Note: the PDK is modified. The flow below ran on IHP SG13G2 with a modified .lib file, in which the cells' delays, pin capacitances and power were randomly rescaled. The results are therefore not those of the original IHP SG13G2. The other PDK files (.lef, .gds, wire RC) are unchanged.

### config.mk
export PLATFORM = ihp-sg13g2
export DESIGN_NAME = div_ctrl
export DESIGN_NICKNAME = d
export VERILOG_FILES = /design/src/rtl/div_ctrl_pkg.sv /design/src/rtl/div_ctrl_div.sv /design/src/rtl/div_ctrl.sv
export SDC_FILE = /design/constraint.sdc
export NUM_CORES = 1
export LEC_CHECK = 0
export BUFFER_PORTS_ARGS = -buffer_cell sg13g2_buf_4
export CAP_MARGIN = 0
export CORE_MARGIN = 24
export CORE_UTILIZATION = 56
export DETAILED_ROUTE_END_ITERATION = 8
export HOLD_SLACK_MARGIN = 0.05
export LIB_FILES = /design/modified/sg13g2_stdcell_typ_1p20V_25C.lib
export PLACE_DENSITY = 0.75
export SYNTH_ARGS = -nofsm -noshare
export SYNTH_HDL_FRONTEND = slang
export SYNTH_SLANG_ARGS = --single-unit
### constraint.sdc
create_clock -name clk -period 5 [get_ports clk]
set_input_delay 1 -clock clk [delete_from_list [all_inputs] [get_ports clk]]
set_output_delay 1 -clock clk [all_outputs]
set_load 0.01 [all_outputs]
### src/rtl/div_ctrl_pkg.sv
// Shared defines for the EXE-stage divider and its sequencing controller:
// bus widths, state encodings, hold lengths and a small arithmetic helper.
package div_ctrl_pkg;

   localparam int REG_BUS        = 32;
   localparam int DOUBLE_REG_BUS = 64;

   typedef enum logic [1:0] {
      CTRL_IDLE    = 2'b00,
      CTRL_BUSY    = 2'b01,
      CTRL_RELEASE = 2'b10,
      CTRL_DRAIN   = 2'b11
   } ctrl_state_t;

   typedef enum logic [1:0] {
      DIV_FREE    = 2'b00,
      DIV_BY_ZERO = 2'b01,
      DIV_ON      = 2'b10,
      DIV_END     = 2'b11
   } div_state_t;

   localparam logic [1:0] RELEASE_CYCLES = 2'd1;
   localparam logic [1:0] DRAIN_CYCLES   = 2'd2;
   localparam logic [5:0] DIV_STEPS      = 6'd32;

   function automatic logic [REG_BUS-1:0] cond_neg(input logic neg, input logic [REG_BUS-1:0] v);
      return neg ? (~v + 32'd1) : v;
   endfunction

endpackage

### src/rtl/div_ctrl_div.sv
// Radix-2 restoring divider (DIV/DIVU). Runs 32 steps plus a sign fix-up
// cycle; the fix-up re-reads operand signs, so inputs must stay stable.
module div_ctrl_div
   import div_ctrl_pkg::*;
(
   input  logic                      clk,
   input  logic                      reset,
   input  logic                      en,
   input  logic                      cancel,
   input  logic                      sign,
   input  logic [REG_BUS-1:0]        op1,
   input  logic [REG_BUS-1:0]        op2,
   output logic [DOUBLE_REG_BUS-1:0] result,
   output logic                      done
);

   div_state_t                state_r;
   logic [5:0]                cnt_r;
   logic [REG_BUS-1:0]        rem_r;
   logic [REG_BUS-1:0]        quo_r;
   logic [REG_BUS-1:0]        dvs_r;
   logic [DOUBLE_REG_BUS-1:0] result_r;
   logic [REG_BUS:0]          shifted_s;
   logic [REG_BUS+1:0]        trial_s;

   assign shifted_s = {rem_r, quo_r[REG_BUS-1]};
   assign trial_s   = {1'b0, shifted_s} - {2'b00, dvs_r};
   assign result    = result_r;
   assign done      = (state_r == DIV_END);

   // Divider state machine and datapath; by-zero path deliberately ignores cancel.
   always_ff @(posedge clk) begin
      if (!reset) begin
         state_r  <= DIV_FREE;
         cnt_r    <= 6'd0;
         rem_r    <= 32'd0;
         quo_r    <= 32'd0;
         dvs_r    <= 32'd0;
         result_r <= 64'd0;
      end else begin
         case (state_r)
            DIV_FREE: begin
               if (en && !cancel) begin
                  if (op2 == 32'd0) begin
                     state_r <= DIV_BY_ZERO;
                  end else begin
                     state_r <= DIV_ON;
                     cnt_r   <= 6'd0;
                     rem_r   <= 32'd0;
                     quo_r   <= cond_neg(sign && op1[REG_BUS-1], op1);
                     dvs_r   <= cond_neg(sign && op2[REG_BUS-1], op2);
                  end
               end
            end
            DIV_BY_ZERO: begin
               result_r <= 64'd0;
               state_r  <= DIV_END;
            end
            DIV_ON: begin
               if (cancel) begin
                  state_r <= DIV_FREE;
               end else if (cnt_r != DIV_STEPS) begin
                  if (trial_s[REG_BUS+1]) begin
                     rem_r <= shifted_s[REG_BUS-1:0];
                     quo_r <= {quo_r[REG_BUS-2:0], 1'b0};
                  end else begin
                     rem_r <= trial_s[REG_BUS-1:0];
                     quo_r <= {quo_r[REG_BUS-2:0], 1'b1};
                  end
                  cnt_r <= cnt_r + 6'd1;
               end else begin
                  result_r <= {cond_neg(sign && op1[REG_BUS-1], rem_r),
                               cond_neg(sign && (op1[REG_BUS-1] ^ op2[REG_BUS-1]), quo_r)};
                  cnt_r    <= 6'd0;
                  state_r  <= DIV_END;
               end
            end
            DIV_END: begin
               if (!en) begin
                  state_r <= DIV_FREE;
               end
            end
            default: state_r <= DIV_FREE;
         endcase
      end
   end

endmodule

### src/rtl/div_ctrl.sv
// Sequencing controller for the EXE-stage divider: latches operands, stalls
// the pipeline, handles flush, and issues a single-cycle HI/LO write.
module div_ctrl
   import div_ctrl_pkg::*;
(
   input  logic               clk,
   input  logic               reset,
   input  logic               start,
   input  logic               sign,
   input  logic [REG_BUS-1:0] op1,
   input  logic [REG_BUS-1:0] op2,
   input  logic               flush,
   output logic               stall_req,
   output logic               busy,
   output logic               hilo_we,
   output logic [REG_BUS-1:0] hi_wdata,
   output logic [REG_BUS-1:0] lo_wdata,
   output logic               div_by_zero
);

   ctrl_state_t               state_r;
   logic                      sign_r;
   logic [REG_BUS-1:0]        op1_r;
   logic [REG_BUS-1:0]        op2_r;
   logic [1:0]                hold_cnt_r;
   logic                      in_busy_s;
   logic                      finish_s;
   logic                      div_en_s;
   logic                      div_cancel_s;
   logic                      div_done_s;
   logic [DOUBLE_REG_BUS-1:0] div_result_s;

   // Flush must drop enable and raise cancel within the same cycle.
   always_comb begin
      in_busy_s    = (state_r == CTRL_BUSY);
      div_en_s     = in_busy_s && !flush;
      div_cancel_s = in_busy_s && flush;
      finish_s     = in_busy_s && div_done_s && !flush;
   end

   assign stall_req   = start && !finish_s;
   assign busy        = (state_r != CTRL_IDLE);
   assign hilo_we     = finish_s;
   assign hi_wdata    = finish_s ? div_result_s[DOUBLE_REG_BUS-1:REG_BUS] : 32'd0;
   assign lo_wdata    = finish_s ? div_result_s[REG_BUS-1:0] : 32'd0;
   assign div_by_zero = finish_s && (op2_r == 32'd0);

   // Controller FSM and operand latches.
   always_ff @(posedge clk) begin
      if (!reset) begin
         state_r    <= CTRL_IDLE;
         sign_r     <= 1'b0;
         op1_r      <= 32'd0;
         op2_r      <= 32'd0;
         hold_cnt_r <= 2'd0;
      end else begin
         case (state_r)
            CTRL_IDLE: begin
               if (start && !flush) begin
                  sign_r  <= sign;
                  op1_r   <= op1;
                  op2_r   <= op2;
                  state_r <= CTRL_BUSY;
               end
            end
            CTRL_BUSY: begin
               if (flush) begin
                  hold_cnt_r <= DRAIN_CYCLES - 2'd1;
                  state_r    <= CTRL_DRAIN;
               end else if (div_done_s) begin
                  hold_cnt_r <= RELEASE_CYCLES - 2'd1;
                  state_r    <= CTRL_RELEASE;
               end
            end
            CTRL_RELEASE, CTRL_DRAIN: begin
               if (hold_cnt_r == 2'd0) begin
                  state_r <= CTRL_IDLE;
               end else begin
                  hold_cnt_r <= hold_cnt_r - 2'd1;
               end
            end
            default: state_r <= CTRL_IDLE;
         endcase
      end
   end

   div_ctrl_div u_div (
      .clk    (clk),
      .reset  (reset),
      .en     (div_en_s),
      .cancel (div_cancel_s),
      .sign   (sign_r),
      .op1    (op1_r),
      .op2    (op2_r),
      .result (div_result_s),
      .done   (div_done_s)
   );

endmodule

### ihp-sg13g2_excerpts/config.mk
# From ihp-sg13g2/config.mk (excerpt)
# A value set with ?= is a default, which the design's own settings replace.
export DONT_USE_CELLS += \
sg13g2_lgcp_1 \
sg13g2_sighold \
sg13g2_slgcp_1 \
sg13g2_dfrbp_2
export MIN_ROUTING_LAYER    ?= Metal2
export MAX_ROUTING_LAYER    ?= Metal5
### ihp-sg13g2_excerpts/tech.lef
# From ihp-sg13g2/lef/sg13g2_tech.lef (excerpt)
LAYER Metal2
  TYPE ROUTING ;
  DIRECTION VERTICAL ;
  PITCH 0.48 ;
  WIDTH 0.20 ;
END Metal2
LAYER Metal3
  TYPE ROUTING ;
  DIRECTION HORIZONTAL ;
  PITCH 0.42 ;
  WIDTH 0.20 ;
END Metal3
LAYER Metal4
  TYPE ROUTING ;
  DIRECTION VERTICAL ;
  PITCH 0.48 ;
  WIDTH 0.20 ;
END Metal4
LAYER Metal5
  TYPE ROUTING ;
  DIRECTION HORIZONTAL ;
  PITCH 0.42 ;
  WIDTH 0.20 ;
END Metal5
# From ihp-sg13g2/lef/sg13g2_stdcell.lef (excerpt)
SITE CoreSite
  CLASS CORE ;
  SIZE 0.48 BY 3.78 ;
END CoreSite
### ihp-sg13g2_excerpts/setRC.tcl
# From ihp-sg13g2/setRC.tcl (excerpt)
# kohm/um and pF/um, for estimates until the routed wires are extracted.
set_layer_rc -layer Metal2 -resistance 2.53519E-03 -capacitance 1.69121E-04
set_layer_rc -layer Metal3 -resistance 1.54329E-03 -capacitance 1.82832E-04
set_layer_rc -layer Metal4 -resistance 6.31424E-04 -capacitance 1.66454E-04
set_layer_rc -layer Metal5 -resistance 6.84051E-04 -capacitance 8.57431E-05
set_wire_rc -signal -resistance 2.07259E-03 -capacitance 1.73072E-04
set_wire_rc -clock -resistance 2.48603E-03 -capacitance 1.44812E-04
### ihp-sg13g2_excerpts/modified/cells.lib
/* modified .lib: these are not the original PDK's values */
/* Excerpt of the modified library that the flow read. It holds, for a selection of cell families,
   the type with the most total area after synthesis (run 1). Some cells of the worst setup path
   after layout (run 1) are included. Some of that path's arcs have their delay table, with only the
   index points near the path's slews and loads. Further tables are examples, with their first few
   index points only. Everything else is left out. */
/* /design/modified/sg13g2_stdcell_typ_1p20V_25C.lib (modified) */
library (sg13g2_stdcell_typ_1p20V_25C) {
  delay_model : table_lookup;
  capacitive_load_unit (1,pf);
  leakage_power_unit : "1pW";
  time_unit : "1ns";
  voltage_unit : "1V";
  input_threshold_pct_fall : 50;
  input_threshold_pct_rise : 50;
  nom_voltage : 1.2;
  output_threshold_pct_fall : 50;
  output_threshold_pct_rise : 50;
  slew_lower_threshold_pct_fall : 20;
  slew_lower_threshold_pct_rise : 20;
  slew_upper_threshold_pct_fall : 80;
  slew_upper_threshold_pct_rise : 80;
  power_lut_template (POWER_7x7ds1) {
    variable_1 : input_transition_time;
    variable_2 : total_output_net_capacitance;
  }
  lu_table_template (TIMING_DELAY_7x7ds1) {
    variable_1 : input_net_transition;
    variable_2 : total_output_net_capacitance;
  }
  power_lut_template (passive_POWER_7x1ds1) {
    variable_1 : input_transition_time;
  }
  cell (sg13g2_a21oi_1) {
    area : 9.072;
    cell_leakage_power : 148.82;
    pin (Y) {
      direction : "output";
      function : "!((A1*A2)+B1)";
      max_capacitance : 0.3;
      timing () {
        related_pin : "A1";
        timing_sense : negative_unate;
        timing_type : combinational;
        cell_rise (TIMING_DELAY_7x7ds1) {
          index_1 ("0.0186, 0.0966");
          index_2 ("0.001, 0.0234, 0.039");
          values ( \
            "0.0473793, 0.18049, 0.271423", \
            "0.0733743, 0.213274, 0.304635" \
          );
        }
      }
    }
    pin (A1) {
      direction : "input";
      capacitance : 0.00304406;
      rise_capacitance : 0.00301578;
      fall_capacitance : 0.00307234;
    }
    pin (A2) {
      direction : "input";
      capacitance : 0.00307998;
      rise_capacitance : 0.00312678;
      fall_capacitance : 0.00303319;
    }
    pin (B1) {
      direction : "input";
      capacitance : 0.00290707;
      rise_capacitance : 0.00297829;
      fall_capacitance : 0.00283587;
    }
  }
  cell (sg13g2_and2_1) {
    area : 9.072;
    cell_leakage_power : 334.392;
    pin (X) {
      direction : "output";
      function : "(A*B)";
      max_capacitance : 0.3;
      timing () {
        related_pin : "B";
        timing_sense : positive_unate;
        timing_type : combinational;
        cell_rise (TIMING_DELAY_7x7ds1) {
          index_1 ("0.174, 0.3294, 0.6408");
          index_2 ("0.001, 0.0234, 0.039");
          values ( \
            "0.120403, 0.189816, 0.232645", \
            "0.150199, 0.222086, 0.264838", \
            "0.190997, 0.270466, 0.312761" \
          );
        }
      }
      internal_power () {
        related_pin : "B";
        rise_power (POWER_7x7ds1) {
          index_1 ("0.0186, 0.0966, 0.174");
          index_2 ("0.001, 0.0234, 0.039");
          values ( \
            "0.0061981, 0.00651733, 0.00651919", \
            "0.00600255, 0.00628832, 0.00636473", \
            "0.00596693, 0.00620514, 0.00623271" \
          );
        }
      }
    }
    pin (A) {
      direction : "input";
      capacitance : 0.00211032;
      rise_capacitance : 0.00211183;
      fall_capacitance : 0.00210881;
    }
    pin (B) {
      direction : "input";
      capacitance : 0.00210498;
      rise_capacitance : 0.00214928;
      fall_capacitance : 0.00206067;
    }
  }
  cell (sg13g2_buf_1) {
    area : 7.2576;
    cell_leakage_power : 131.277;
    pin (X) {
      direction : "output";
      function : "A";
      max_capacitance : 0.3;
      timing () {
        related_pin : "A";
        timing_sense : positive_unate;
        timing_type : combinational;
        cell_rise (TIMING_DELAY_7x7ds1) {
          index_1 ("0.0186, 0.0966");
          index_2 ("0.001, 0.0234, 0.039");
          values ( \
            "0.0820065, 0.19027, 0.26217", \
            "0.136908, 0.246226, 0.318244" \
          );
        }
      }
    }
    pin (A) {
      direction : "input";
      capacitance : 0.00212759;
      rise_capacitance : 0.00215517;
      fall_capacitance : 0.00210001;
    }
  }
  cell (sg13g2_buf_8) {
    area : 23.5872;
    pin (X) {
      direction : "output";
      function : "A";
      max_capacitance : 2.4;
      timing () {
        related_pin : "A";
        timing_sense : positive_unate;
        timing_type : combinational;
        cell_rise (TIMING_DELAY_7x7ds1) {
          index_1 ("0.3294, 0.6408, 1.263");
          index_2 ("0.001, 0.1872");
          values ( \
            "0.253843, 0.386574", \
            "0.334759, 0.483257", \
            "0.44469, 0.622276" \
          );
        }
      }
    }
    pin (A) {
      direction : "input";
      capacitance : 0.00805183;
      rise_capacitance : 0.00818632;
      fall_capacitance : 0.00791736;
    }
  }
  cell (sg13g2_dfrbpq_1) {
    area : 48.9888;
    cell_leakage_power : 770.879;
    pin (Q) {
      direction : "output";
      function : "IQ";
      max_capacitance : 0.3;
      timing () {
        related_pin : "CLK";
        timing_sense : non_unate;
        timing_type : rising_edge;
        cell_rise (TIMING_DELAY_7x7ds1) {
          index_1 ("0.0186, 0.0966");
          index_2 ("0.001, 0.0234");
          values ( \
            "0.24072, 0.341196", \
            "0.29858, 0.399941" \
          );
        }
      }
    }
    pin (CLK) {
      direction : "input";
      capacitance : 0.0026035;
      rise_capacitance : 0.00279119;
      fall_capacitance : 0.00238453;
      internal_power () {
        rise_power (passive_POWER_7x1ds1) {
          index_1 ("0.0186, 0.0966, 0.174");
          values ( \
            "0.00574434, 0.00554346, 0.00555719" \
          );
        }
      }
    }
    pin (D) {
      direction : "input";
      capacitance : 0.00133444;
      rise_capacitance : 0.00132496;
      fall_capacitance : 0.00134394;
    }
    pin (RESET_B) {
      direction : "input";
      capacitance : 0.00478146;
      rise_capacitance : 0.00479079;
      fall_capacitance : 0.00477368;
    }
    ff (IQ,IQN) {
      clear : "RESET_B'";
      clocked_on : "CLK";
      next_state : "D";
    }
  }
  cell (sg13g2_inv_1) {
    area : 5.4432;
    cell_leakage_power : 153.098;
    pin (Y) {
      direction : "output";
      function : "!(A)";
      max_capacitance : 0.3;
      timing () {
        related_pin : "A";
        timing_sense : negative_unate;
        timing_type : combinational;
        cell_fall (TIMING_DELAY_7x7ds1) {
          index_1 ("0.0186, 0.0966");
          index_2 ("0.001, 0.0234");
          values ( \
            "0.0316152, 0.114716", \
            "0.0630979, 0.187382" \
          );
        }
      }
    }
    pin (A) {
      direction : "input";
      capacitance : 0.00246601;
      rise_capacitance : 0.00251051;
      fall_capacitance : 0.00242151;
    }
  }
  cell (sg13g2_mux2_1) {
    area : 18.144;
    cell_leakage_power : 571.506;
    pin (X) {
      direction : "output";
      function : "(!S*A0)+(S*A1)";
      max_capacitance : 0.3;
      timing () {
        related_pin : "A0";
        timing_sense : positive_unate;
        timing_type : combinational;
        cell_rise (TIMING_DELAY_7x7ds1) {
          index_1 ("0.0186, 0.0966, 0.174");
          index_2 ("0.001, 0.0234, 0.039");
          values ( \
            "0.134529, 0.254782, 0.330369", \
            "0.195002, 0.315822, 0.391573", \
            "0.236154, 0.358494, 0.434489" \
          );
        }
      }
    }
    pin (A0) {
      direction : "input";
      capacitance : 0.00219663;
      rise_capacitance : 0.00223018;
      fall_capacitance : 0.00216308;
    }
    pin (A1) {
      direction : "input";
      capacitance : 0.00227884;
      rise_capacitance : 0.00231225;
      fall_capacitance : 0.00224543;
    }
    pin (S) {
      direction : "input";
      capacitance : 0.00398974;
      rise_capacitance : 0.00402631;
      fall_capacitance : 0.00395318;
    }
  }
  cell (sg13g2_nand2_1) {
    area : 7.2576;
    cell_leakage_power : 116.994;
    pin (Y) {
      direction : "output";
      function : "!(A*B)";
      max_capacitance : 0.3;
    }
    pin (A) {
      direction : "input";
      capacitance : 0.0024819;
      rise_capacitance : 0.00251777;
      fall_capacitance : 0.00244603;
    }
    pin (B) {
      direction : "input";
      capacitance : 0.00256118;
      rise_capacitance : 0.00266259;
      fall_capacitance : 0.00245977;
    }
  }
  cell (sg13g2_nand2b_1) {
    area : 9.072;
    pin (Y) {
      direction : "output";
      function : "!(!A_N*B)";
      max_capacitance : 0.3;
      timing () {
        related_pin : "B";
        timing_sense : negative_unate;
        timing_type : combinational;
        cell_fall (TIMING_DELAY_7x7ds1) {
          index_1 ("0.3294, 0.6408");
          index_2 ("0.001, 0.0234, 0.039");
          values ( \
            "0.112809, 0.299724, 0.391477", \
            "0.14265, 0.39511, 0.508058" \
          );
        }
      }
    }
    pin (A_N) {
      direction : "input";
      capacitance : 0.00192827;
      rise_capacitance : 0.00195401;
      fall_capacitance : 0.00190254;
    }
    pin (B) {
      direction : "input";
      capacitance : 0.00260182;
      rise_capacitance : 0.00270359;
      fall_capacitance : 0.00250005;
    }
  }
  cell (sg13g2_nor2_1) {
    area : 7.2576;
    cell_leakage_power : 202.333;
    pin (Y) {
      direction : "output";
      function : "!(A+B)";
      max_capacitance : 0.3;
      timing () {
        related_pin : "B";
        timing_sense : negative_unate;
        timing_type : combinational;
        cell_rise (TIMING_DELAY_7x7ds1) {
          index_1 ("0.0186, 0.0966, 0.174, 0.3294");
          index_2 ("0.0234, 0.039, 0.0648, 0.108");
          values ( \
            "0.224965, 0.345689, 0.544285, 0.876947", \
            "0.272272, 0.393131, 0.592492, 0.925714", \
            "0.316842, 0.439425, 0.638691, 0.971827", \
            "0.39512, 0.530377, 0.735982, 1.06991" \
          );
        }
      }
    }
    pin (A) {
      direction : "input";
      capacitance : 0.00319271;
      rise_capacitance : 0.00316279;
      fall_capacitance : 0.00322264;
    }
    pin (B) {
      direction : "input";
      capacitance : 0.00306501;
      rise_capacitance : 0.00314241;
      fall_capacitance : 0.00298761;
    }
  }
  cell (sg13g2_o21ai_1) {
    area : 9.072;
    cell_leakage_power : 269.743;
    pin (Y) {
      direction : "output";
      function : "!((A1+A2)*B1)";
      max_capacitance : 0.3;
      timing () {
        related_pin : "A1";
        timing_sense : negative_unate;
        timing_type : combinational;
        cell_rise (TIMING_DELAY_7x7ds1) {
          index_1 ("0.0186, 0.0966, 0.174");
          index_2 ("0.001, 0.0234, 0.039");
          values ( \
            "0.0909044, 0.304133, 0.450138", \
            "0.129674, 0.348204, 0.494594", \
            "0.154882, 0.38592, 0.532847" \
          );
        }
      }
    }
    pin (A1) {
      direction : "input";
      capacitance : 0.00337155;
      rise_capacitance : 0.00346418;
      fall_capacitance : 0.00327892;
    }
    pin (A2) {
      direction : "input";
      capacitance : 0.0033406;
      rise_capacitance : 0.00352754;
      fall_capacitance : 0.00315366;
    }
    pin (B1) {
      direction : "input";
      capacitance : 0.00320963;
      rise_capacitance : 0.00329962;
      fall_capacitance : 0.00311964;
    }
  }
  cell (sg13g2_or2_1) {
    area : 9.072;
    cell_leakage_power : 187.279;
    pin (X) {
      direction : "output";
      function : "(A+B)";
      max_capacitance : 0.3;
      timing () {
        related_pin : "A";
        timing_sense : positive_unate;
        timing_type : combinational;
        cell_rise (TIMING_DELAY_7x7ds1) {
          index_1 ("0.0186, 0.0966, 0.174");
          index_2 ("0.001, 0.0234");
          values ( \
            "0.06764, 0.146809", \
            "0.112236, 0.192034", \
            "0.140996, 0.221837" \
          );
        }
      }
    }
    pin (A) {
      direction : "input";
      capacitance : 0.00246875;
      rise_capacitance : 0.0024593;
      fall_capacitance : 0.00247819;
    }
    pin (B) {
      direction : "input";
      capacitance : 0.00229712;
      rise_capacitance : 0.00234896;
      fall_capacitance : 0.00224527;
    }
  }
  cell (sg13g2_tiehi) {
    area : 7.2576;
    cell_leakage_power : 138.197;
    pin (L_HI) {
      direction : "output";
      function : "1";
    }
  }
  cell (sg13g2_xnor2_1) {
    area : 14.5152;
    cell_leakage_power : 391.482;
    pin (Y) {
      direction : "output";
      function : "!(A^B)";
      max_capacitance : 0.3;
      timing () {
        related_pin : "A";
        timing_sense : non_unate;
        timing_type : combinational;
        cell_rise (TIMING_DELAY_7x7ds1) {
          index_1 ("0.0186, 0.0966");
          index_2 ("0.001, 0.0234");
          values ( \
            "0.0641874, 0.21997", \
            "0.0966866, 0.257928" \
          );
        }
      }
      internal_power () {
        related_pin : "B";
        rise_power (POWER_7x7ds1) {
          index_1 ("0.0186, 0.0966, 0.174");
          index_2 ("0.001, 0.0234, 0.039");
          values ( \
            "0.00612509, 0.00609963, 0.00596067", \
            "0.00586545, 0.00598684, 0.00595734", \
            "0.00586975, 0.00599758, 0.00595523" \
          );
        }
      }
    }
    pin (A) {
      direction : "input";
      capacitance : 0.00477852;
      rise_capacitance : 0.00480673;
      fall_capacitance : 0.00475031;
    }
    pin (B) {
      direction : "input";
      capacitance : 0.00432506;
      rise_capacitance : 0.00434317;
      fall_capacitance : 0.00430696;
    }
  }
}
The following results are with the modified .lib, not the original.
* Word-level counts from Yosys, hierarchy flattened
Cells that the tools add are included.
W data, S select, Z words.
** Word-level totals
- Bits of input ports :: 69
- Bits in registers :: 237
- Logic and storage cells :: 114
- Output and inout port bits :: 68
** Cells by class
- Reduce and logical (&&, ||, !) cells :: 31
- $add $sub $neg :: 7
- Mux-type cells :: 41
- Bitwise operators :: 6
- Equal/unequal tests :: 18
** Operator list (count)
- $mux W32 :: 15
- $add A32 B1 Y32 const B :: 4
- $mux W64 :: 2
- $not A32 Y32 :: 4
- $pmux W32 S2 :: 2
- $pmux W64 S2 :: 1
- $sub A33 B32 Y34 :: 1
- $logic_not A32 Y1 :: 1
- $mux W2 :: 12
- $mux W6 :: 4
- $reduce_and A3 Y1 :: 5
- $ne A2 B2 Y1 const B :: 7
- $pmux W6 S2 :: 1
- $logic_and A1 B1 Y1 :: 11
- $eq A2 B2 Y1 const B :: 4
- $pmux W2 S4 :: 1
- $reduce_bool A2 Y1 :: 4
- $add A6 B1 Y6 const B :: 1
- $logic_not A2 Y1 :: 3
- $ne A3 B2 Y1 const B :: 2
- $ne A6 B6 Y1 const B :: 1
- $pmux W2 S3 :: 1
- $reduce_and A5 Y1 :: 1
- $eq A2 B1 Y1 const B :: 2
- 10 further kinds :: 13

* Longest topological paths before layout
Gate-level depths: netlist (run 1).
- Depth after elaboration :: 6
- Mapped depth :: 19
- Gate-level depth less buffers :: 12

* Modules after synthesis
From an unflattened synthesis (run 1), not the netlist that was laid out.
** Unflattened totals
- Cells, all modules :: 1900
- Area, all modules :: 28072.7 um^2
** Modules (own cells, without submodules)
- div_ctrl_div :: area each 21564.4 um^2, sequential area each 8230.1 um^2, cells each 1576, instances 1
- div_ctrl :: area each 6508.3 um^2, sequential area each 3380.2 um^2, cells each 324, instances 1

* Least setup slack after synthesis (run 1)
No wires, ideal clock.
- Kind :: in2out
- From :: input port flush
- To :: output port hi_wdata[13]
- Required time :: 4.000 ns
- Stages on the path :: 7
- Path buffers :: 4
- Path slack :: 1.739 ns
- Data arrival time :: 2.261 ns
- Cell sequence :: buf_1 > nand2b_1 > buf_1 > nor2_1 > buf_1 > buf_1 > and2_1
** Between the ends
- Longest elaborated chain between the ends :: 3
** Ends and longest elaborated chain
- start, declared :: line div_ctrl.sv:12 : input logic flush,
- $logic_not A1 Y1 :: line div_ctrl.sv:38 : finish_s = in_busy_s && div_done_s && !flush;
- $logic_and A1 B1 Y1 :: line div_ctrl.sv:38
- $mux W32 :: line div_ctrl.sv:44 : assign hi_wdata = finish_s ? div_result_s[DOUBLE_REG_BUS-1:REG_BUS] : 32'd0;
- end, declared :: line div_ctrl.sv:16 : output logic [REG_BUS-1:0] hi_wdata,
No other way between the ends.

* Final worst setup path (run 1)
- From :: register state_r[0]
- To :: output port lo_wdata[14]
** Between the ends
- Longest elaborated chain between the ends :: 4
** Ends and longest elaborated chain
- start, declared :: line div_ctrl.sv:21 : ctrl_state_t state_r;
- start signal, assigned :: line div_ctrl.sv:51 : state_r <= CTRL_IDLE;
- start signal, assigned :: line div_ctrl.sv:63 : state_r <= CTRL_BUSY;
- start signal, assigned :: line div_ctrl.sv:69 : state_r <= CTRL_DRAIN;
- $eq A2 B1 Y1 :: line div_ctrl.sv:35 : in_busy_s = (state_r == CTRL_BUSY);
- $logic_and A1 B1 Y1 (2 in a row) :: line div_ctrl.sv:38
- $mux W32 :: line div_ctrl.sv:45 : assign lo_wdata = finish_s ? div_result_s[REG_BUS-1:0] : 32'd0;
- end, declared :: line div_ctrl.sv:17 : output logic [REG_BUS-1:0] lo_wdata,
No other way between the ends.

* Cells and area after synthesis (run 1), for the excerpt's cell types
** Cells by type
- dfrbpq_1 :: count 237, area of all instances 11610.3 um^2
- xnor2_1 :: count 125, area of all instances 1814.4 um^2
- and2_1 :: count 198, area of all instances 1796.3 um^2
- o21ai_1 :: count 186, area of all instances 1687.4 um^2
- buf_1 :: count 191, area of all instances 1386.2 um^2
- nand2_1 :: count 182, area of all instances 1320.9 um^2
- mux2_1 :: count 69, area of all instances 1251.9 um^2
- nor2_1 :: count 149, area of all instances 1081.4 um^2
- a21oi_1 :: count 101, area of all instances 916.3 um^2
- inv_1 :: count 58, area of all instances 315.7 um^2
- nand2b_1 :: count 34, area of all instances 308.4 um^2
- buf_8 :: count 13, area of all instances 306.6 um^2
- or2_1 :: count 14, area of all instances 127.0 um^2
- tiehi :: count 1, area of all instances 7.3 um^2
- types not in the excerpt (24) :: count 407, area of all instances 4629.0 um^2
- all cells :: count 1965, area of all instances 28559.1 um^2

* Slew, load and delay along the final worst setup path (run 1)
Extracted parasitics: loads include the wires, and delays are computed at the effective capacitance, not at the whole load.
** Start of the path
- Kind :: reg2out
- Launch clock arrival :: 0.5368 ns
** Arc by arc
- dfrbpq_1 :: pins CLK->Q, edge in and out rise->rise, wire delay to the input 0.0000 ns, input slew 0.0436 ns, fanout 2, load capacitance 0.0084 pF, cell delay 0.2923 ns, arrival at the output 0.8290 ns
- inv_1 :: pins A->Y, edge in and out rise->fall, wire delay to the input 0.0001 ns, input slew 0.0675 ns, fanout 2, load capacitance 0.0076 pF, cell delay 0.0836 ns, arrival at the output 0.9128 ns
- nor2_1 :: pins B->Y, edge in and out fall->rise, wire delay to the input 0.0001 ns, input slew 0.0598 ns, fanout 8, load capacitance 0.0334 pF, cell delay 0.3275 ns, arrival at the output 1.2403 ns
- nand2b_1 :: pins B->Y, edge in and out rise->fall, wire delay to the input 0.0003 ns, input slew 0.3837 ns, fanout 4, load capacitance 0.0160 pF, cell delay 0.2503 ns, arrival at the output 1.4910 ns
- nor2_1 :: pins B->Y, edge in and out fall->rise, wire delay to the input 0.0001 ns, input slew 0.1840 ns, fanout 8, load capacitance 0.0649 pF, cell delay 0.6431 ns, arrival at the output 2.1342 ns
- buf_8 :: pins A->X, edge in and out rise->rise, wire delay to the input 0.0036 ns, input slew 0.7236 ns, fanout 8, load capacitance 0.0346 pF, cell delay 0.3766 ns, arrival at the output 2.5144 ns
- buf_1 :: pins A->X, edge in and out rise->rise, wire delay to the input 0.0006 ns, input slew 0.0945 ns, fanout 8, load capacitance 0.0253 pF, cell delay 0.2531 ns, arrival at the output 2.7681 ns
- and2_1 :: pins B->X, edge in and out rise->rise, wire delay to the input 0.0003 ns, input slew 0.1803 ns, fanout 1, load capacitance 0.0050 pF, cell delay 0.1339 ns, arrival at the output 2.9023 ns
- buf_4 :: pins A->X, edge in and out rise->rise, wire delay to the input 0.0000 ns, input slew 0.0360 ns, fanout 1, load capacitance 0.0126 pF, cell delay 0.1479 ns, arrival at the output 3.0502 ns
** At the end point
- Data arrival time :: 3.0504 ns
- Required time :: 4.0000 ns
- Path slack :: 0.9496 ns

The following results are with the modified .lib, not the original.
==> results.md, run 1 <==
Pwr:
- In this run the power density over the cells is 124 mW/mm^2.
- The internal power of the cells totals around 0.0028 W.
- In this run, flip-flops and latches consume 35.8% of the power.
- The net switching component of the power is 0.00127 W.
- In this run, the combinational gates consume between 20% and 30% of the power.
- The clock network burns between 30% and 40% of the power.
- The final total power is 0.00403 W.
- IR analysis of the VDD net gives a maximum drop of 2.96 mV.
- In this run the static leakage power is 2800 nW.
- Net switching is a little under a third of the power.

Critical path:
- Data arrives at the worst endpoint at 3.05 ns.
- STA puts the critical path data required time at 4.00 ns.
- Traced cell by cell, the critical path runs through inv_1 -> nor2_1 -> nand2b_1 -> nor2_1 -> buf_8 -> buf_1 -> and2_1 -> buf_4.
- The critical path capture point type is a primary output.
- The slowest stage of the critical path is the sg13g2_nor2_1 cell.
- The most used cell along the critical path is sg13g2_nor2_1.
- By startpoint and endpoint, the worst setup path is classified as flip-flop to primary output.
- Of all nets on the critical path, the largest fanout is 8.
- In this design, the stage delay of the slowest critical-path cell is 0.64 ns.
- The category of the worst setup path launch point is a flip-flop.

Die:
- The number of well-tap cells placed is 0.
- The floorplan step set the die width to 274 um.
- The core box area is 0.0503 sq mm.
- The die is 274 um tall.
- The count of standard-cell rows is 59.
- The floorplan step defined a die boundary enclosing 0.0750 sq mm.
- The starting density of the core is 56.8%.
- The number of top-level design ports is 137.

Timing:
- Setup repair after global routing left no endpoint under its margin.
- The clock period could shrink to between 4 and 5 ns.
- The number of max-fanout violations in the final report came to 0.
- Timing would allow up to 247 MHz.
- In this run the tightest slew margin relative to its limit is 71.1%.
- The period utilization is 81.0%.
- For the pin with the worst max-slew slack, the measured transition is between 0.7 and 0.8 ns.
- The post-route worst setup slack is 0.950 ns.
- The final hold violation count is 0.
- The worst clock skew is 0.0221 ns.
- Summed over all failing endpoints, the final setup total negative slack is 0 ns.
- The max-slew violation count is 0.
- The final-report setup violation count is 0.

Synthesis:
- After technology mapping, the gate count stands at 1,965.
- The share of the Yosys chip area taken by registers is approximately two fifths.
- The count of different cell masters after synthesis is 38.
- The mean instance size in the synthesized netlist is 14.5 sq um.
- The flop and latch count out of synthesis is 237.
- For this run, the number of Yosys warnings is 1.
- The total standard cell area after synthesis is between 0.02 and 0.03 sq mm.

Global route:
- The number of global-route vias before repair is 12.8k.
- The total routing usage reported by global routing is 8.97%.
- The global-route congestion overflow total is 0.
- The first global-routing pass estimated 82,200 um of wire.
- The initial antenna violation count is 0.
- Entering global routing, the biggest net connects 9 pins.

Drt:
- In this run the remaining antenna-violating nets after routing total 0.
- In this run, the number of DRC markers left after iteration 0 of detailed routing was 781.
- The number of detailed-route iterations in the first pass is 5.
- The detailed-route vias per instance is around 5.6.
- The number of vias in the routed layout is roughly 13k.
- The number of remaining DRC errors is 0.
- The aggregate routed wire length is 52,200 um.
- Dividing the detail-routed wire length by the instance count gives about 23 um.

Clock tree:
- The TritonCTS buffer count is 39.
- The clock transition at the register clock pins on the worst setup and hold paths after CTS is 0.04 ns.
- The number of hold buffers added after CTS was 0.
- The clock passes through at most 3 buffers.
- CTS built an H-tree with a depth of 3.
- The clock net in this run drives a total of around 240 sinks.
- TritonCTS built the clock tree.
- The buffer type at the clock tree root is sg13g2_buf_8.
- Post-CTS repair changed the size of 0 cells.
- The later-pin clock latency in the skew report is 0.54 ns.
- The number of post-CTS setup repair buffers is 0.

Final layout:
- The repair_antennas step left the layout with diodes totalling 0.
- The cell area after layout is 0.0326 sq mm.
- The layout has 2,565 filler cells.
- In the final layout, the multi-input gates occupy 0.0142 sq mm.
- The final net count is 2,318.
- The area added between synthesis and finish is 14.0%.
- The ratio of cells with drive above 1 in the final layout is under 10%.
- The footprint of the flip-flops and latches is 0.0116 sq mm.
- Measured on the finished design, the core utilization comes to approximately two thirds.

Placement:
- The half-perimeter wire length of the detailed placement result is around 42,000 um.
- Once placement finished, the instance area stood at 0.0309 sq mm.
- The congestion estimate from routability-driven global placement came to around 0.5.
- The count of buffers added on input and output ports is around 140.
- Before CTS, the worst setup slack after placement is 1.09 ns.

Status:
- The flow ran to the end, and the final reports show no timing, DRC or antenna violations.

Hold path:
- The worst hold path class is flip-flop to flip-flop.

Run:
- The tool flagged a number of max-cap violations equal to 0.
==> power groups by stage <==
stage          clock, W  sequential, W  combinational, W
2_1_floorplan         0        0.00141           0.00103
3_3_place_gp          0        0.00146           0.00101
3_5_place_dp          0        0.00146           0.00104
4_1_cts         0.00154        0.00144           0.00105
5_1_grt         0.00161        0.00145           0.00119
6_report        0.00152        0.00144           0.00107
==> area by class of cell <==
| cell class | count | area share (%) |
|---|---|---|
| inverter | 59 | 1.00 |
| clock buffer | 42 | 5.18 |
| sequential | 237 | 35.7 |
| tie | 237 | 5.28 |
| multi-input combinational | 1402 | 43.6 |
| timing repair buffer | 273 | 9.24 |
==> worst max-delay path: cells and delay by family (launching register included) <==
kind,cells,cell delay (ns)
AND/OR/NAND/NOR,4,1.35
flip-flops,1,0.29
buffers and inverters,4,0.86
==> sequential cells by signal (all words and copies together), names as in the netlist <==
name,count
state_r,2
u_div.cnt_r,6
hold_cnt_r,2
u_div.state_r,2
sign_r,1
u_div.quo_r,32
u_div.dvs_r,32
op2_r,32
u_div.result,64
u_div.rem_r,32
op1_r,32
==> layer usage <==
metal | track usage [%] | vias up | wire length (um) | part of all wire, %
Metal1 | - | 6882 | - | -
Metal2 | 20.6 | 5489 | 25600 | 49
Metal3 | 15.7 | 222 | 25300 | 48
Metal4 | 0 | 2 | 1290 | 2.5
Metal5 | 0 | - | 27 | 0.052
==> cells by family (layout without fill, tap and decap cells) <==
kind of cell | count (synthesis) | after routing | synth area share (%)
AND/OR/NAND/NOR | 813 | 813 | 24.9
multiplexers | 69 | 69 | 4.38
flip-flops | 237 | 237 | 40.7
other | 1 | 237 | 0.0254
AO/OA/AOI/OAI | 342 | 342 | 11.4
XOR/XNOR | 178 | 178 | 9.05
buffers and inverters | 325 | 374 | 9.60
==> worst paths after layout <==
kind	start	end	slack (ns)	cells past startpoint
worst max register to register	u_div.rem_r[5]	u_div.rem_r[8]	1.08	13
worst min-delay path	hold_cnt_r[1]	hold_cnt_r[1]	0.40	2
worst min register to register	hold_cnt_r[1]	hold_cnt_r[1]	0.40	2
worst max-delay path	state_r[0]	lo_wdata[14]	0.95	8
==> cell usage in the layout, fill, tap and decap left out, drive strengths merged, types with 39 or more instances in the layout <==
master / instances
mux2: 69
a21oi: 101
nor2b: 74
nor3: 42
nand2: 184
buf: 315
xnor2: 125
tiehi: 237
o21ai: 186
and2: 198
nor2: 150
xor2: 53
dfrbpq: 237
nand3: 39
inv: 59
==> synthesized netlist by cell type (all sizes together) <==
| cell | number | share of area [%] |
|---|---|---|
| a221oi | 11 | 0.56 |
| xor2 | 53 | 2.7 |
| nor2b | 74 | 2.4 |
| a22oi | 37 | 1.4 |
| mux2 | 69 | 4.4 |
| nor3 | 42 | 1.5 |
| nor2 | 150 | 3.8 |
| tiehi | 1 | 0.025 |
| nand2 | 184 | 4.7 |
| nand3b | 6 | 0.27 |
| nand3 | 39 | 1.2 |
| nand2b | 35 | 1.1 |
| or4 | 8 | 0.41 |
| xnor2 | 125 | 6.4 |
| o21ai | 186 | 5.9 |
| and3 | 7 | 0.31 |
| nor4 | 26 | 1.2 |
| dfrbpq | 237 | 41 |
| buf | 266 | 8.5 |
| or2 | 14 | 0.44 |
| inv | 59 | 1.1 |
| a21oi | 101 | 3.2 |
| or3 | 7 | 0.31 |
| nand4 | 17 | 0.65 |
| and4 | 6 | 0.30 |
| and2 | 198 | 6.3 |
| a21o | 7 | 0.31 |
==> stage by stage <==
| stage | std cells | hold WS [ns] |
|---|---|---|
| floorplan | 2201 | 0.368 |
| global placement | 2208 | 0.382 |
| detailed placement | 2208 | 0.391 |
| CTS | 2250 | 0.410 |
| global route | 2250 | 0.431 |
| finish | 2250 | 0.404 |
Power figures use the tool's default switching activity.
==> run 2, diff against run 1 <==
--- a/config.mk
+++ b/config.mk
@@ -5,6 +5,7 @@
 export SDC_FILE = /design/constraint.sdc
 export NUM_CORES = 1
 export LEC_CHECK = 0
+export ABC_AREA = 1
 export BUFFER_PORTS_ARGS = -buffer_cell sg13g2_buf_4
 export CAP_MARGIN = 0
 export CORE_MARGIN = 24
==> constraint.sdc (replaced) <==
create_clock -name clk -period 4.2 [get_ports clk]
set_input_delay 0.84 -clock clk [delete_from_list [all_inputs] [get_ports clk]]
set_output_delay 0.84 -clock clk [all_outputs]
set_load 0.01 [all_outputs]
The following results are with the modified .lib, not the original.
==> run 2 against run 1 <==
Effect of this change:
- the flow now finishes with violations (negative setup slack)
- synthesized cell count down 0.36%
- power increased by 93%
- critical path type unchanged
- global-route usage increased by 1.5 points
- hold slack improved by 0.031 ns
- clock skew down 0.0034 ns
- via count up 15%
- die area shrank 3.3%
- design area up 6.5%
- setup slack worse by 1.9 ns
- register-to-register slack got worse by 2.0 ns
==> results.md, run 2 <==
Pwr:
- The design internal power came to 0.00458 W (was 0.00276 W).
- The net switching component of the power is 0.00321 W (was 0.00127 W).
- The cell area power density was 225 mW/mm^2 (was 124 mW/mm^2).
- The clock network power share is 23.0% (was 37.8%).
- The maximum ir drop on the vdd rail is 16.0 mV (was 2.96 mV).
- The portion of total power attributed to combinational logic is 51.1% (was 26.5%).
- The switching share of total power came to 41.2% (was 31.6%).
- The sequential share of power was 25.8% (was 35.8%).
- The reported leakage power came to 2090 nW (was 2800 nW).

Clock tree:
- The buffer type at the clock tree root is sg13g2_buf_8 (unchanged).
- The TritonCTS buffer count came to 39 (unchanged).
- The clock transition at the register clock pins on the worst setup and hold paths after CTS came to 0.04 ns (about the same).
- The maximum root-to-sink buffer count is 3 (unchanged).
- The number of hold buffers added after cts is 0 (unchanged).
- The depth of the CTS H-tree is 3 (unchanged).
- The later-pin clock latency in the skew report is 0.54 ns (about the same).
- The clock tree from TritonCTS is done (unchanged).
- The TritonCTS sink count was 237 (unchanged).

Drt:
- The number of detailed-route iterations in the first pass came to 4 (was 5).
- The per-cell routed wire length came to 23.0 um (was 23.2 um).
- The detailed-route vias per instance is 5.59 (was 5.60).
- The number of vias in the routed layout is 14.4k (was 12.6k).
- The number of DRC markers after the initial detailed-route iteration is 632 (was 781).
- The aggregate routed wire length is 59,500 um (was 52,200 um).
- The remaining antenna violation count is 0 (unchanged).
- The number of remaining DRC errors was 0 (unchanged).

Critical path:
- The category of the worst setup path launch point is a flip-flop (unchanged).
- The maximum fanout along the worst path is 2 (was 8).
- The most used cell along the critical path is sg13g2_nor2_2 (was sg13g2_nor2_1).
- The delay of the slowest critical-path stage is 0.30 ns (was 0.64 ns).
- The register-to-register path setup slack is -0.92 ns (was 1.08 ns).
- The critical setup path kind is flip-flop to primary output (unchanged).
- The data required time at the worst endpoint is 3.36 ns (was 4.00 ns).
- The category of cells accounting for the largest share of critical-path delay is simple AND/OR/NAND/NOR gates (unchanged).
- The worst path arrival time was 4.35 ns (was 3.05 ns).
- The library cell contributing the largest single delay on the critical path was sg13g2_dfrbpq_1 (was sg13g2_nor2_1).
- The count of buffer and inverter cells on the critical path is 1 (was 4).
- The critical path capture point type was a primary output (unchanged).
- Critical-path cell list: nor2_2 -> nand3_1 -> nor2_2 -> nand2_2 -> nor2_2 -> nand3_1 -> nand3b_1 -> nand3b_1 -> nand3b_1 -> nor2_2 -> nand3_1 -> nand3b_1 -> nor3_2 -> nand4_1 -> nor2_2 -> nand2_2 -> nor2_2 -> nand4_1 -> nor2_2 -> and2_1 -> buf_8 (was inv_1 -> nor2_1 -> nand2b_1 -> nor2_1 -> buf_8 -> buf_1 -> and2_1 -> buf_4).

Synthesis:
- The largest area contributor in the netlist is sg13g2_dfrbpq_1 (unchanged).
- The most repeated cell in the gate-level netlist after synthesis was sg13g2_a21oi_1 (was sg13g2_dfrbpq_1).
- The total number of yosys warnings is 1 (unchanged).
- The dominant register cell in the synthesized netlist is sg13g2_dfrbpq_1 (unchanged).
- The part of the Yosys area used for sequential elements is 42.3% (was 40.7%).
- The total standard cell area after synthesis is 0.0274 sq mm (was 0.0286 sq mm).
- The mean instance size in the synthesized netlist is 14.0 sq um (was 14.5 sq um).
- Area contributors post-synth: sg13g2_dfrbpq_1, sg13g2_a21oi_1, sg13g2_o21ai_1 (was sg13g2_dfrbpq_1, sg13g2_xnor2_1, sg13g2_and2_1).
- The count of different cell masters after synthesis is 34 (was 38).
- The flop and latch count out of synthesis is 237 (unchanged).
- The synthesized instance count is 1,958 (was 1,965).
- The fraction of post-synthesis cell area in the top cell type by area came to 42.3% (was 40.7%).
- Post-synth top cells: sg13g2_a21oi_1, sg13g2_o21ai_1, sg13g2_dfrbpq_1, sg13g2_nand2_1, sg13g2_inv_1 (was sg13g2_dfrbpq_1, sg13g2_and2_1, sg13g2_buf_1, sg13g2_o21ai_1, sg13g2_nand2_1).

Die:
- The starting density of the core is 57.5% (was 56.8%).
- The chip width is 269 um (was 274 um).
- The die outline area was 0.0725 sq mm (was 0.0750 sq mm).
- The number of top-level design ports is 137 (unchanged).
- The core box area was 0.0477 sq mm (was 0.0503 sq mm).
- The vertical die dimension is 269 um (was 274 um).
- The count of standard-cell rows was 57 (was 59).
- The number of well-tap cells placed is 0 (unchanged).

Global route:
- The wire length of the first global-routing pass was 91,200 um (was 82,200 um).
- The number of global-route vias before repair is 14.4k (was 12.8k).
- The initial antenna violation count is 0 (unchanged).
- The pin count of the biggest net entering global routing came to 9 (unchanged).
- The total routing usage reported by global routing was 10.4% (was 8.97%).
- The global-route congestion overflow total was 0 (unchanged).

Timing:
- Setup repair after global routing missed its margin: yes (was no).
- The worst clock skew came to 0.0188 ns (was 0.0221 ns).
- The worst slew margin relative to its limit came to 80.1% (was 71.1%).
- The top achievable clock speed is 193 MHz.
- The max-slew violation count was 0 (unchanged).
- The measured slew at the worst slew-check pin is 0.500 ns (was 0.724 ns).
- The clock period minus final worst setup slack is 5.19 ns.
- The number of max-fanout violations in the final report is 0 (unchanged).
- The setup TNS is -82.15 ns (was 0 ns).
- The final hold violation count is 0 (unchanged).
- The worst path uses 123% of the clock period.
- The minimum hold slack was 0.435 ns (was 0.404 ns).
- The post-route worst setup slack is -0.986 ns (was 0.950 ns).
- The final-report setup violation count is 105 (was 0).

Placement:
- The weighted congestion reported at the end of routability-driven placement is 0.541 (was 0.503).
- The half-perimeter wire length of the detailed placement result is 43,500 um (was 42,300 um).
- The number of input and output port buffers inserted was 136 (unchanged).
- The cell count after placement is 2,379 (was 2,208).

Final layout:
- The area added between synthesis and finish is 26.5% (was 14.0%).
- The flip-flop count of the largest register after layout is 64 (unchanged).
- The final net count is 2,651 (was 2,318).
- Leaving out fill and tap cells, the most frequent cell in the layout is sg13g2_a21oi_1.
- The non-filler instance count after layout is 2,583 (was 2,250).
- The final antenna diode count is 0 (unchanged).
- The ratio of cells with drive above 1 in the final layout is 15.4% (was 8.89%).
- Most frequent cells in the layout: sg13g2_a21oi_1, sg13g2_buf_1, sg13g2_o21ai_1 (was sg13g2_dfrbpq_1, sg13g2_tiehi, sg13g2_and2_1).
- The end-of-flow core utilization was 72.7% (was 64.7%).

Run:
- The number of max-capacitance violations reported was 0 (unchanged).

Hold path:
- The worst hold path class is flip-flop to flip-flop (unchanged).

Status:
- Result of the run: finished with violations (was finished clean).
- The checks that failed: negative setup slack.
## run 2: cell types whose count changed after synthesis, moves of 37 or more
cell            before  now
sg13g2_nand2_1     182  219
sg13g2_nor2_1      149   95
sg13g2_a21oi_1     101  355
sg13g2_buf_1       191  106
sg13g2_xnor2_1     125   60
sg13g2_mux2_1       69    0
sg13g2_inv_1        58  173
sg13g2_o21ai_1     186  270
sg13g2_and2_1      198   67
sg13g2_xor2_1       53    5
sg13g2_nand3_1      39   90
sg13g2_nor2b_1      72   19
## run 2: final timing paths
kind	from	endpoint	cells past startpoint
max	op2_r[1]	div_by_zero	21
max reg2reg	op2_r[1]	u_div.quo_r[4]	29
min	u_div.result[51]	u_div.result[51]	2
min reg2reg	u_div.result[51]	u_div.result[51]	2
## run 2: worst min-delay path: stages, from the launching register on
cell	delay [ns]
sg13g2_dfrbpq_1	0.27
sg13g2_nand2_1	0.05
sg13g2_a21oi_1	0.06
## run 2: power groups by stage
stage | sequential, W | clock, W | combinational, W
after floorplan | 0.00191 | 0 | 0.00261
after global placement | 0.00201 | 0 | 0.00324
after detailed placement | 0.00202 | 0 | 0.00336
after CTS | 0.00200 | 0.00180 | 0.00356
after global routing | 0.00204 | 0.00189 | 0.00440
final | 0.00201 | 0.00180 | 0.00399
## run 2: cells by family after synthesis
family                 synth area share [%]
AND/OR/NAND/NOR                        18.8
XOR/XNOR                               3.44
buffers and inverters                  11.9
AO/OA/AOI/OAI                          23.5
other                                0.0265
flip-flops                             42.3
## run 2: cell type report
cell class | instances | area, sq um
tie cells | 237 | 1720
multi-input cells | 1352 | 12700
inverters | 198 | 1170
fillers | 2196 | 13000
flip-flops and latches | 237 | 11600
repair buffers | 517 | 5760
clock buffers | 42 | 1690
## run 2: routing by layer
layer	global-route usage (%)	part of all wire, %	wire length (um)	vias up
Metal2	22.9	47	28200	6377
Metal4	0.681	4.0	2390	2
Metal3	18.6	49	29000	391
Metal1	-	-	-	7677
Metal5	0	0.013	8	-
## run 2: stage by stage
stage	power (W)	cell area, sq um	setup WS [ns]
2_1_floorplan	0.00452	29100	0.0132
3_3_place_gp	0.00525	30800	0.104
3_5_place_dp	0.00538	30800	-0.244
4_1_cts	0.00736	33900	-0.595
5_1_grt	0.00833	34700	-1.33
6_report	0.00780	34700	-0.986
## run 2: what timing repair did
action | 4_1_cts | 5_1_grt
gates resized for setup | 62 | 71
endpoints found under the setup margin | 93 | 112
pin swaps | 20 | 36
setup buffers | 131 | 76
endpoints found under the hold margin | 0 | 0
==> run 3, diff against run 2 <==
--- a/config.mk
+++ b/config.mk
@@ -6,14 +6,14 @@
 export NUM_CORES = 1
 export LEC_CHECK = 0
 export ABC_AREA = 1
-export BUFFER_PORTS_ARGS = -buffer_cell sg13g2_buf_4
 export CAP_MARGIN = 0
 export CORE_MARGIN = 24
 export CORE_UTILIZATION = 56
 export DETAILED_ROUTE_END_ITERATION = 8
+export DONT_BUFFER_PORTS = 1
 export HOLD_SLACK_MARGIN = 0.05
 export LIB_FILES = /design/modified/sg13g2_stdcell_typ_1p20V_25C.lib
-export PLACE_DENSITY = 0.75
+export PLACE_DENSITY = 0.72
 export SYNTH_ARGS = -nofsm -noshare
 export SYNTH_HDL_FRONTEND = slang
 export SYNTH_SLANG_ARGS = --single-unit
The following results are with the modified .lib, not the original.
==> run 3 against run 2 <==
Effect of this change:
- the flow still finishes with violations (negative setup slack)
- hold slack gained 0.0015 ns
- final cell count shrank 9.6%
- register-to-register slack gained 0.35 ns
- die area is the same
- sequential share of layout area grew 3.3 points
- first-iteration DRC count shrank 0.47%
- design area shrank 8.9%
- combinational power shrank 8.3%
- wire length shrank 8.2%
- power shrank 4.1%
- highest routed layer is now Metal4
==> results.md, run 3 (synthesized netlist as in run 2, its figures left out) <==
Placement:
- The number of input and output port buffers inserted was 0 (was 136).
- The half-perimeter wire length of the detailed placement result came to 41,900 um (was 43,500 um).
- The worst slack at placement was -0.226 ns (was -0.244 ns).
- The weighted congestion reported at the end of routability-driven placement is 0.544 (was 0.541).

Critical path:
- The reg-to-reg critical path startpoint is op2_r[1] (unchanged).
- The critical path launch point is op2_r[1] (unchanged).
- The category of the worst setup path launch point is a flip-flop (unchanged).
- The maximum fanout along the worst path is 2 (unchanged).
- The worst path arrival time was 4.00 ns (was 4.35 ns).
- The data required time at the worst endpoint is 3.36 ns (about the same).
- The critical setup path kind was flip-flop to primary output (unchanged).
- The critical path capture point type is a primary output (unchanged).

Global route:
- The number of global-route vias before repair came to 13.5k (was 14.4k).
- The global-route congestion overflow total is 0 (unchanged).
- The pin count of the biggest net entering global routing is 135 (was 9).
- The total routing usage reported by global routing is 9.79% (was 10.4%).
- The wire length of the first global-routing pass came to 85,500 um (was 91,200 um).
- The initial antenna violation count is 0 (unchanged).

Clock tree:
- The buffer type at the clock tree root was sg13g2_buf_8 (unchanged).
- The maximum root-to-sink buffer count came to 3 (unchanged).
- The TritonCTS buffer count is 39 (unchanged).
- The depth of the CTS H-tree was 3 (unchanged).
- The clock tree from TritonCTS is done (unchanged).
- The clock transition at the register clock pins on the worst setup and hold paths after CTS came to 0.05 ns (was 0.04 ns).
- The TritonCTS sink count is 237 (unchanged).
- The number of hold buffers added after cts came to 0 (unchanged).
- The later-pin clock latency in the skew report is 0.53 ns (was 0.54 ns).

Final layout:
- The footprint of the flip-flops and latches came to 0.0116 sq mm (about the same).
- The final antenna diode count is 0 (unchanged).
- The final net count came to 2,404 (was 2,651).
- The area added between synthesis and finish came to 15.2% (was 26.5%).
- The end-of-flow core utilization is 66.3% (was 72.7%).
- The most common cell after layout, fill and taps aside is sg13g2_a21oi_1 (unchanged).
- Most frequent cells in the layout: sg13g2_a21oi_1, sg13g2_o21ai_1, sg13g2_tiehi (was sg13g2_a21oi_1, sg13g2_buf_1, sg13g2_o21ai_1).
- The final-layout fill cell count is 2,383 (was 2,196).
- The ratio of cells with drive above 1 in the final layout is 10.9% (was 15.4%).
- The flip-flop count of the largest register after layout is 64 (unchanged).
- The area occupied by multi-input gates is 0.0127 sq mm (unchanged).

Timing:
- The clock period minus final worst setup slack is 4.84 ns (was 5.19 ns).
- The top achievable clock speed came to 207 MHz (was 193 MHz).
- The measured slew at the worst slew-check pin is 0.435 ns (was 0.500 ns).
- The worst slew margin relative to its limit is 82.7% (was 80.1%).
- The minimum hold slack is 0.436 ns (was 0.435 ns).
- Setup repair after global routing missed its margin: yes (unchanged).
- The period utilization was 115% (was 123%).
- The number of max-fanout violations in the final report is 0 (unchanged).
- The final-report setup violation count was 104 (was 105).
- The post-route worst setup slack is -0.639 ns (was -0.986 ns).
- The max-slew violation count was 0 (unchanged).
- The worst clock skew came to 0.0170 ns (was 0.0188 ns).
- The final hold violation count was 0 (unchanged).

Drt:
- The number of vias in the routed layout was 13.2k (was 14.4k).
- The remaining antenna violation count is 0 (unchanged).
- The aggregate routed wire length was 54,600 um (was 59,500 um).
- The number of detailed-route iterations in the first pass came to 5 (was 4).
- The per-cell routed wire length is 23.4 um (was 23.0 um).
- The number of DRC markers after the initial detailed-route iteration is 629 (was 632).
- The number of remaining DRC errors is 0 (unchanged).
- The detailed-route vias per instance is 5.67 (was 5.59).

Die:
- The starting density of the core is 57.5% (unchanged).
- The count of standard-cell rows is 57 (unchanged).
- The die outline area is 0.0725 sq mm (unchanged).
- The number of top-level design ports was 137 (unchanged).
- The chip width is 269 um (unchanged).
- The number of well-tap cells placed came to 0 (unchanged).
- The vertical die dimension came to 269 um (unchanged).
- The core box area is 0.0477 sq mm (unchanged).

Status:
- Result of the run: finished with violations (unchanged).
- Violations in the final reports: negative setup slack (unchanged).

Run:
- The number of max-capacitance violations reported is 0 (unchanged).

Hold path:
- The worst hold path class is flip-flop to flip-flop (unchanged).
- The hold path startpoint is u_div.quo_r[30] (was u_div.result[51]).

Pwr:
- The reported leakage power came to 2510 nW (was 2090 nW).
- The maximum ir drop on the vdd rail came to 5.27 mV (was 16.0 mV).
- The cell area power density is 237 mW/mm^2 (was 225 mW/mm^2).
[run 3: where the power goes]
| part | switching (W) | total (W) | internal, W |
|---|---|---|---|
| Clock | 0.000638 | 0.00181 | 0.00117 |
| Combinational | 0.00226 | 0.00366 | 0.00141 |
| Sequential | 0.000199 | 0.00201 | 0.00181 |
| Total | 0.00309 | 0.00748 | 0.00438 |
[run 3: area by class of cell]
type | count | area share [%]
repair buffers | 270 | 8.48
inverters | 198 | 3.69
tie cells | 237 | 5.44
clock buffers | 42 | 5.34
flip-flops and latches | 237 | 36.8
multi-input cells | 1352 | 40.3
[run 3: path summary, 6_finish.rpt]
path | end | slack [ns] | cells past startpoint
setup / recovery | div_by_zero | -0.64 | 21
setup reg to reg | u_div.quo_r[19] | -0.57 | 29
hold / removal | u_div.quo_r[30] | 0.44 | 2
hold reg to reg | u_div.quo_r[30] | 0.44 | 2
[run 3: critical path: stages, from the launching register on]
cell	delay (ns)
sg13g2_dfrbpq_2	0.29
sg13g2_nor2_2	0.09
sg13g2_nand3_1	0.16
sg13g2_nor2_2	0.13
sg13g2_nand2_2	0.09
sg13g2_nor2_2	0.10
sg13g2_nand3_1	0.12
sg13g2_nand3b_1	0.20
sg13g2_nand3b_1	0.18
sg13g2_nand3b_1	0.21
sg13g2_nor2_2	0.12
sg13g2_nand3_1	0.12
sg13g2_nand3b_1	0.20
sg13g2_nor3_2	0.18
sg13g2_nand4_1	0.20
sg13g2_nor2_2	0.13
sg13g2_buf_1	0.17
sg13g2_nand2_2	0.08
sg13g2_nor2_2	0.09
sg13g2_nand4_1	0.21
sg13g2_nor2_2	0.23
sg13g2_and2_2	0.18
[run 3: repair_timing]
item	4_1_cts	5_1_grt
setup buffers	80	28
setup endpoints to repair	93	153
gates resized for setup	90	22
hold endpoints to repair	0	0
pin swaps	23	24
[run 3: metal layers]
metal / track usage, % / wire, um
Metal5: 0 / 0
Metal4: 0.178 / 1370
Metal2: 20.6 / 24900
Metal3: 18.5 / 28300
[run 3: metrics by stage]
stage	cell area [sq um]	total power, W	TNS, ns	std cells
2_1_floorplan	29100	0.00452	0	2194
3_3_place_gp	28500	0.00521	0	2210
3_5_place_dp	28500	0.00530	-9.54	2210
4_1_cts	31500	0.00732	-35.16	2326
5_1_grt	31600	0.00801	-85.49	2336
6_report	31600	0.00748	-41.50	2336
